--- config.mk ---
export PLATFORM = ihp-sg13g2
export DESIGN_NAME = hazard_controller
export DESIGN_NICKNAME = d
export VERILOG_FILES = /design/src/rtl/hazard_pkg.sv /design/src/rtl/sat_counter.sv /design/src/rtl/hazard_controller.sv
export SDC_FILE = /design/constraint.sdc
export NUM_CORES = 1
export LEC_CHECK = 0
export ABC_AREA = 1
export BUFFER_PORTS_ARGS = -buffer_cell sg13g2_buf_2
export CAP_MARGIN = 10
export CORE_MARGIN = 20
export CORE_UTILIZATION = 56
export DETAILED_ROUTE_END_ITERATION = 16
export PLACE_DENSITY_LB_ADDON = 0.3
export SETUP_SLACK_MARGIN = 0.02
export SLEW_MARGIN = 40
export SYNTH_ARGS = -nofsm -noshare
export SYNTH_HDL_FRONTEND = slang
export SYNTH_HIERARCHICAL = 1
export SYNTH_SLANG_ARGS = --single-unit
--- constraint.sdc ---
create_clock -name clk -period 2.46 [get_ports clk]
set_clock_uncertainty 0.15 [all_clocks]
set_input_delay 0.246 -clock clk [delete_from_list [all_inputs] [get_ports clk]]
set_output_delay 0.246 -clock clk [all_outputs]
set_load 0.1 [all_outputs]
--- src/rtl/hazard_pkg.sv ---
// Shared types and constants for the pipeline hazard controller.
package hazard_pkg;

    typedef enum logic [1:0] {
        ST_RUN      = 2'd0,
        ST_MEM_WAIT = 2'd1,
        ST_FAULT    = 2'd2
    } state_t;

    localparam logic [4:0] REG_ZERO = 5'd0;

endpackage

--- src/rtl/sat_counter.sv ---
// Saturating up-counter: increments on inc, sticks at all-ones, clears on rst.
module sat_counter #(
    parameter int unsigned W = 16
) (
    input  logic         clk,
    input  logic         rst,
    input  logic         inc,
    output logic [W-1:0] count
);

    localparam logic [W-1:0] ONE = W'(1);

    // NOTE: state registers use non-blocking (<=) so every flop samples pre-edge values.
    always_ff @(posedge clk or posedge rst) begin
        if (rst) begin
            count <= '0;
        end else if (inc && (count != '1)) begin
            count <= count + ONE;
        end
    end

endmodule

--- src/rtl/hazard_controller.sv ---
// Load-use stall, taken-branch flush and data-memory wait sequencing for the
// 5-stage pipeline, with saturating stall/flush statistics.
module hazard_controller
    import hazard_pkg::*;
#(
    parameter int unsigned WAIT_LIMIT = 16,
    parameter int unsigned CNT_W      = 16
) (
    input  logic             clk,
    input  logic             rst,
    input  logic [4:0]       rs_ifid,
    input  logic [4:0]       rt_ifid,
    input  logic             uses_rt_ifid,
    input  logic             mem_read_idex,
    input  logic [4:0]       rt_idex,
    input  logic             branch_taken,
    input  logic             mem_req_exmem,
    input  logic             mem_ready,
    output logic             pc_write,
    output logic             ifid_write,
    output logic             ifid_flush,
    output logic             idex_flush,
    output logic             pipe_hold,
    output logic             memwb_bubble,
    output logic             mem_timeout,
    output logic [1:0]       state,
    output logic [CNT_W-1:0] stall_count,
    output logic [CNT_W-1:0] flush_count
);

    localparam logic [15:0] WAIT_MAX = 16'(WAIT_LIMIT);

    state_t      state_q, state_d;
    logic [15:0] wait_cnt, wait_d;
    logic        load_use, mem_wait;
    logic        hold, decode;

    assign load_use = mem_read_idex && (rt_idex != REG_ZERO) &&
                      ((rt_idex == rs_ifid) || (uses_rt_ifid && (rt_idex == rt_ifid)));
    assign mem_wait = mem_req_exmem && !mem_ready;

    always_ff @(posedge clk or posedge rst) begin
        if (rst) begin
            state_q  <= ST_RUN;
            wait_cnt <= '0;
        end else begin
            state_q  <= state_d;
            wait_cnt <= wait_d;
        end
    end

    // NOTE: every output and next-state value gets a default first, so no path infers a latch.
    always_comb begin
        state_d      = state_q;
        wait_d       = wait_cnt;
        hold         = 1'b0;
        decode       = 1'b0;
        pc_write     = 1'b1;
        ifid_write   = 1'b1;
        ifid_flush   = 1'b0;
        idex_flush   = 1'b0;
        pipe_hold    = 1'b0;
        memwb_bubble = 1'b0;
        mem_timeout  = 1'b0;

        case (state_q)
            ST_RUN: begin
                if (mem_wait) begin
                    hold    = 1'b1;
                    state_d = ST_MEM_WAIT;
                    wait_d  = 16'd1;
                end else begin
                    decode = 1'b1;
                end
            end
            ST_MEM_WAIT: begin
                if (mem_ready) begin
                    decode  = 1'b1;
                    state_d = ST_RUN;
                    wait_d  = '0;
                end else if (wait_cnt == WAIT_MAX) begin
                    hold    = 1'b1;
                    state_d = ST_FAULT;
                end else begin
                    hold   = 1'b1;
                    wait_d = wait_cnt + 16'd1;
                end
            end
            ST_FAULT: begin
                hold        = 1'b1;
                mem_timeout = 1'b1;
            end
            default: state_d = ST_RUN;
        endcase

        // While held, branch/load-use sources are frozen and re-evaluated on release.
        if (hold) begin
            pc_write     = 1'b0;
            ifid_write   = 1'b0;
            pipe_hold    = 1'b1;
            memwb_bubble = 1'b1;
        end else if (decode) begin
            if (branch_taken) begin
                ifid_flush = 1'b1;
                idex_flush = 1'b1;
            end else if (load_use) begin
                pc_write   = 1'b0;
                ifid_write = 1'b0;
                idex_flush = 1'b1;
            end
        end
    end

    assign state = state_q;

    sat_counter #(.W(CNT_W)) u_stall_cnt (
        .clk   (clk),
        .rst   (rst),
        .inc   ((state_q != ST_FAULT) && !pc_write),
        .count (stall_count)
    );

    sat_counter #(.W(CNT_W)) u_flush_cnt (
        .clk   (clk),
        .rst   (rst),
        .inc   (ifid_flush),
        .count (flush_count)
    );

endmodule

==> results of run 1 <==
-- cell families (layout without fill, tap and decap cells) --
group | count (synthesis) | in the layout | share of synthesized area
muxes | 1 | 1 | 0.003665
AOI/OAI and AO/OA | 26 | 26 | 0.04598
buffers and inverters | 54 | 143 | 0.06498
DFF | 50 | 50 | 0.4499
xor gates and xnor gates | 24 | 24 | 0.06398
and+or+nand+nor | 229 | 229 | 0.3715
-- final cells by class --
class / instances / area, µm² / area share
sequential: 50 / 2449 / 0.3932
timing repair buffer: 82 / 711.2 / 0.1142
inverter: 46 / 259.5 / 0.04165
clock buffer: 9 / 130.6 / 0.02097
multi-input combinational: 280 / 2645 / 0.4247
clock inverter: 6 / 32.66 / 0.005243
-- timing repair --
action / 4_1_cts / 5_1_grt
hold buffers: 0 / 0
setup buffers: 0 / 4
endpoints found under the setup margin: 0 / 14
-- power by group through the flow --
stage	clock network (µW)	logic, µW	registers (µW)
after floorplan	0	360	1640
after global placement	0	798	1350
after detailed placement	0	806	1360
after CTS	333	809	1340
after global routing	362	854	1350
final	326	803	1340
-- how the worst max path moves through the flow --
stage                                    start                     to  slack (ns)  depth (start not counted)
after floorplan           u_stall_cnt/count[0]   u_stall_cnt/count[0]        0.20                         11
after global placement    u_stall_cnt/count[0]  u_stall_cnt/count[11]        0.28                         11
after detailed placement  u_stall_cnt/count[0]  u_stall_cnt/count[11]        0.25                         11
after CTS                 u_stall_cnt/count[0]   u_stall_cnt/count[1]        0.22                         11
after global routing      u_flush_cnt/count[0]   u_flush_cnt/count[9]        0.06                         12
final                     u_stall_cnt/count[0]   u_stall_cnt/count[1]        0.27                         11
-- placed cells by master, fill, tap and decap left out, drive strengths merged --
cell / Yosys / final
mux2: 1 / 1
dfrbpq: 50 / 50
buf: 8 / 91
and2: 3 / 3
nor2b: 20 / 20
xnor2: 12 / 12
or2: 1 / 1
a21o: 2 / 2
nand4: 5 / 5
nand3: 49 / 49
inv: 46 / 52
nor4: 2 / 2
a21oi: 11 / 11
nand2: 88 / 88
o21ai: 12 / 12
nand2b: 7 / 7
nor2: 35 / 35
a22oi: 1 / 1
xor2: 12 / 12
nor3: 19 / 19
-- through the flow --
step                area [µm²]  worst slack, ns
global route              6229          0.05813
global placement          6035           0.2757
detailed placement        6035           0.2477
CTS                       6198           0.2219
finish                    6229           0.2695
floorplan                 5449           0.2045
-- metal layers --
layer,GRT usage,share of wire
Metal5,0,0.00081
Metal4,0.003140,0.030
Metal3,0.1154,0.44
Metal2,0.1790,0.53
-- sequential cells by signal, indices dropped and copies added, names as in the netlist --
register / count
u_flush_cnt/count: 16
u_stall_cnt/count: 16
wait_cnt: 16
state: 2
-- worst max-delay path, delay by kind of cell (launching register included) --
kind,cells,cell delay [ns]
simple gates,10,1.45
flops,1,0.26
buf+inv,1,0.22
==> flow_metrics.tcl, run 1 <==
set metrics [dict create \
    slowest_stage "dfrbpq_1" \
    die_x_um 138.6 \
    required_ns 2.43 \
    cp-end-kind "flip-flop" \
    dp_hpwl_um 7753 \
    rsz0062_at_grt "no" \
    worst_slew_pin_slew_ns 0.2757 \
    fin_setup_tns_ns 0 \
    drcViolationCount 0 \
    routabilityCongestion 0.5822 \
    syn-instance-count 384 \
    dieHeight_um 138.6 \
    drv_fanout 0 \
    grt_pass1_vias 2720 \
    grt_usage 0.07236 \
    drt-total-wl_um 9819 \
    synth_most_common_cell "nand2_1" \
    final_cells 473 \
    p_clk_frac 0.132 \
    clk_pin_slew_ns 0.05 \
    ys_types 28 \
    leakagePower_uw 0.2193 \
    dr.pass1.iters 4 \
    clockBufferDepth 2 \
    numPortBuffers 62 \
    nWellTaps 0 \
    criticalPathCategory "reg -> reg" \
    slew_viol_final 0 \
    antenna_found_initial 0 \
    syn-num-nets 406 \
    ys_top_cells_by_area "dfrbpq_1 (45%), nand3_1 (8.2%), nand2_1 (8.1%)" \
    drtIter0Drc 143 \
    grt_first_pass_wirelength_um 16140 \
    min_period_ns 2.190 \
    routedLengthmetal2_um 5240 \
    cts_num_sinks 50 \
    rows 25 \
    ir_drop_uv 3640 \
    io_pins 63 \
    r2r_slack_ns 0.27 \
    swShare 0.3564 \
    cts_tree "built" \
    wl_metal3_um 4273 \
    power_density_nw_per_um2 396.2 \
    root_buffer "buf_4" \
    cts_max_level 3 \
    overflow 0 \
    power.total_uw 2468 \
    final.period_utilization 0.8904 \
    rr_worst_depth 11 \
    grt_max_degree 9 \
    syn_area_per_cell_um2 14.18 \
    yosysTopAreaCellShare 0.4499 \
    max_stage_delay_ns 0.26 \
    max_slew_margin 0.8901 \
    p_sw_uw 879.5 \
    p_int_uw 1588 \
    hold_viol 0 \
    final_nets 491 \
    hp-class "in -> reg" \
    die_area_um2 19210 \
    synth_area_um2 5445 \
    yosysWarningCount 5 \
    wl_per_cell_um 20.76 \
    hold-worst-slack_ns 0.1219 \
    ys_ff_latch 50 \
    clk_latency_ns 0.24 \
    dp_cells 454 \
    fmax_ghz 0.4565 \
    power_frac_seq 0.543 \
    synth.largest_area_cell "dfrbpq_1" \
    fin_util 0.6699 \
    ant_nets 0 \
    drt-vias-per-instance 5.634 \
    cp_max_fo 8 \
    whs_endpoint "wait_cnt[7]" \
    path_cells "nand2_2, nor3_2, nand4_1, nor3_2, nand3_1, nor3_2, nand3_1, nand2_2, buf_1, nand2_2, nand2_1" \
    arrival_ns 2.16 \
    comb_power_share 0.325 \
    drv_cap 0 \
    min_from "mem_ready" \
    min_path_cells 4 \
    r2r-end "u_stall_cnt/count[1]" \
    initial_utilization 0.5856 \
    ys.flop_type "dfrbpq_1" \
    layout-drive-gt1-share 0.2452 \
    fillers 488 \
    core_area_um2 9299 \
    cts_resized 0 \
    num_vias 2665 \
    status "completed" \
    numCtsBuffers 9 \
    yosysSeqAreaShare 0.4499 \
    start_kind "flip-flop" \
    diodes 0 \
    metal4_length_um 296 \
    area_growth_pct 14.40 \
    timing.rr.start "u_stall_cnt/count[0]" \
    yosys-top-cells-count "nand2_1 (61), dfrbpq_1 (50), nand3_1 (49)" \
    setup_viol 0 \
]
Power figures use the tool's default switching activity.
==> inputs of run 2 (changes only) <==
==> constraint.sdc (replaced) <==
create_clock -name clk -period 2.4 [get_ports clk]
set_clock_uncertainty 0.15 [all_clocks]
set_input_delay 0.24 -clock clk [delete_from_list [all_inputs] [get_ports clk]]
set_output_delay 0.24 -clock clk [all_outputs]
set_load 0.1 [all_outputs]
==> run 2 against run 1 <==
Sequential power hardly changed. Sequential share of layout area up 0.092 points. Combinational power up 2%. Critical path type unchanged. Highest routed layer is now Metal4.
==> flow_metrics.tcl, run 2 (synthesis gave the netlist of run 1 again) <==
set metrics [dict create \
    min_path_cells 4 \
    drt-vias-per-instance 5.569 \
    overflow 0 \
    clockBufferDepth 2 \
    area_growth_pct 14.13 \
    clk_pin_slew_ns 0.05 \
    drt-total-wl_um 9750 \
    numPortBuffers 62 \
    max_slew_margin 0.9015 \
    grt_pass1_vias 2641 \
    ir_drop_uv 4913 \
    drtIter0Drc 132 \
    diodes 0 \
    nWellTaps 0 \
    max_stage_delay_ns 0.26 \
    dieHeight_um 138.6 \
    hp-class "in -> reg" \
    r2r-end "u_stall_cnt/count[6]" \
    final.period_utilization 0.9015 \
    layout-drive-gt1-share 0.2463 \
    initial_utilization 0.5856 \
    antenna_found_initial 0 \
    drv_cap 0 \
    seq_area_um2 2449 \
    die_x_um 138.6 \
    timing.rr.start "u_stall_cnt/count[0]" \
    worst_slew_pin_slew_ns 0.2470 \
    dp_cells 454 \
    cts.hold.buffers_added 0 \
    start_kind "flip-flop" \
    final_nets 489 \
    cts_max_level 3 \
    required_ns 2.37 \
    min_from "mem_ready" \
    clk_latency_ns 0.23 \
    cts_num_sinks 50 \
    r2r_slack_ns 0.24 \
    die_area_um2 19210 \
    top_regs "u_flush_cnt/count x16, u_stall_cnt/count x16, wait_cnt x16" \
    dr.pass1.iters 4 \
    drv_fanout 0 \
    cts_tree "built" \
    grt_usage 0.06986 \
    cp-end-kind "flip-flop" \
    setup_viol 0 \
    path_cells "nand2_2, nor3_2, nand4_1, nor3_2, nand3_1, nor3_2, nand3_1, buf_1, buf_1, nand3_1, nand2_1" \
    min_period_ns 2.164 \
    multi_input_area_um2 2645 \
    numCtsBuffers 9 \
    cp_max_fo 8 \
    ant_nets 0 \
    dp_hpwl_um 7904 \
    core_area_um2 9299 \
    wl_per_cell_um 20.70 \
    criticalPathCategory "reg -> reg" \
    whs_endpoint "wait_cnt[10]" \
    rr_worst_depth 11 \
    hold_viol 0 \
    cts_resized 0 \
    rsz0062_at_grt "no" \
    final_cell_mix "buf_2 (64), nand2_1 (61), dfrbpq_1 (50)" \
    status "completed" \
    arrival_ns 2.13 \
    leakagePower_uw 0.2218 \
    fin_util 0.6683 \
    grt_max_degree 9 \
    grt_first_pass_wirelength_um 15610 \
    final_cells 471 \
    postCtsSetupBuffers 0 \
    slowest_stage "nand4_1" \
    io_pins 63 \
    drcViolationCount 0 \
    mostFrequentLayoutCell "buf_2" \
    fillers 481 \
    slew_viol_final 0 \
    num_vias 2623 \
    power_density_nw_per_um2 406.3 \
    fin_setup_tns_ns 0 \
    rows 25 \
    root_buffer "buf_4" \
    fmax_ghz 0.4622 \
    routabilityCongestion 0.5822 \
]
==> run 2: cell count changes in the layout (fill, tap and decap cells not counted), sizes merged <==
cell  change
buf       -2
==> run 2: how the worst max path moves through the flow <==
stage	cells past startpoint	endpoint	startpoint
2_1_floorplan	11	u_stall_cnt/count[0]	u_stall_cnt/count[0]
3_3_place_gp	11	u_stall_cnt/count[6]	u_stall_cnt/count[0]
3_5_place_dp	11	u_flush_cnt/count[10]	u_flush_cnt/count[0]
4_1_cts	11	u_flush_cnt/count[10]	u_flush_cnt/count[0]
5_1_grt	11	u_stall_cnt/count[6]	u_stall_cnt/count[0]
6_report	11	u_stall_cnt/count[6]	u_stall_cnt/count[0]
==> run 2: final cells by class <==
class | instances | area share
inverters | 46 | 0.04175
clock inverters | 6 | 0.005255
multi-input cells | 280 | 0.4257
repair buffers | 80 | 0.1121
clock buffers | 9 | 0.02102
flip-flops and latches | 50 | 0.3942
==> run 2: critical path: cells and delay by family (launching register included) <==
family                 cells  cell delay (ns)
AND/OR/NAND/NOR            9             1.36
buffers and inverters      2             0.29
flip-flops                 1             0.25
==> run 2: per-layer routing <==
metal | track usage | wire (µm) | share of wire | vias up
Metal1 | - | - | - | 1445
Metal3 | 0.1090 | 4159 | 0.43 | 37
Metal4 | 0 | 149 | 0.015 | 0
Metal5 | 0 | 0 | 0 | -
Metal2 | 0.1790 | 5441 | 0.56 | 1141
==> run 2: power breakdown <==
group	internal [µW]	switching [µW]
sequential	1280	98.6
clock	146	181
combinational	207	616
total	1630	896
==> run 2: stage by stage <==
step	hold WS, ns	power, µW	setup WS [ns]	instance area (µm²)
floorplan	0.1435	2049	0.1445	5449
global placement	0.1437	2200	0.2766	6037
detailed placement	0.1499	2217	0.2243	6037
CTS	0.1208	2541	0.2061	6200
global route	0.1296	2620	0.03019	6214
finish	0.1246	2525	0.2363	6214
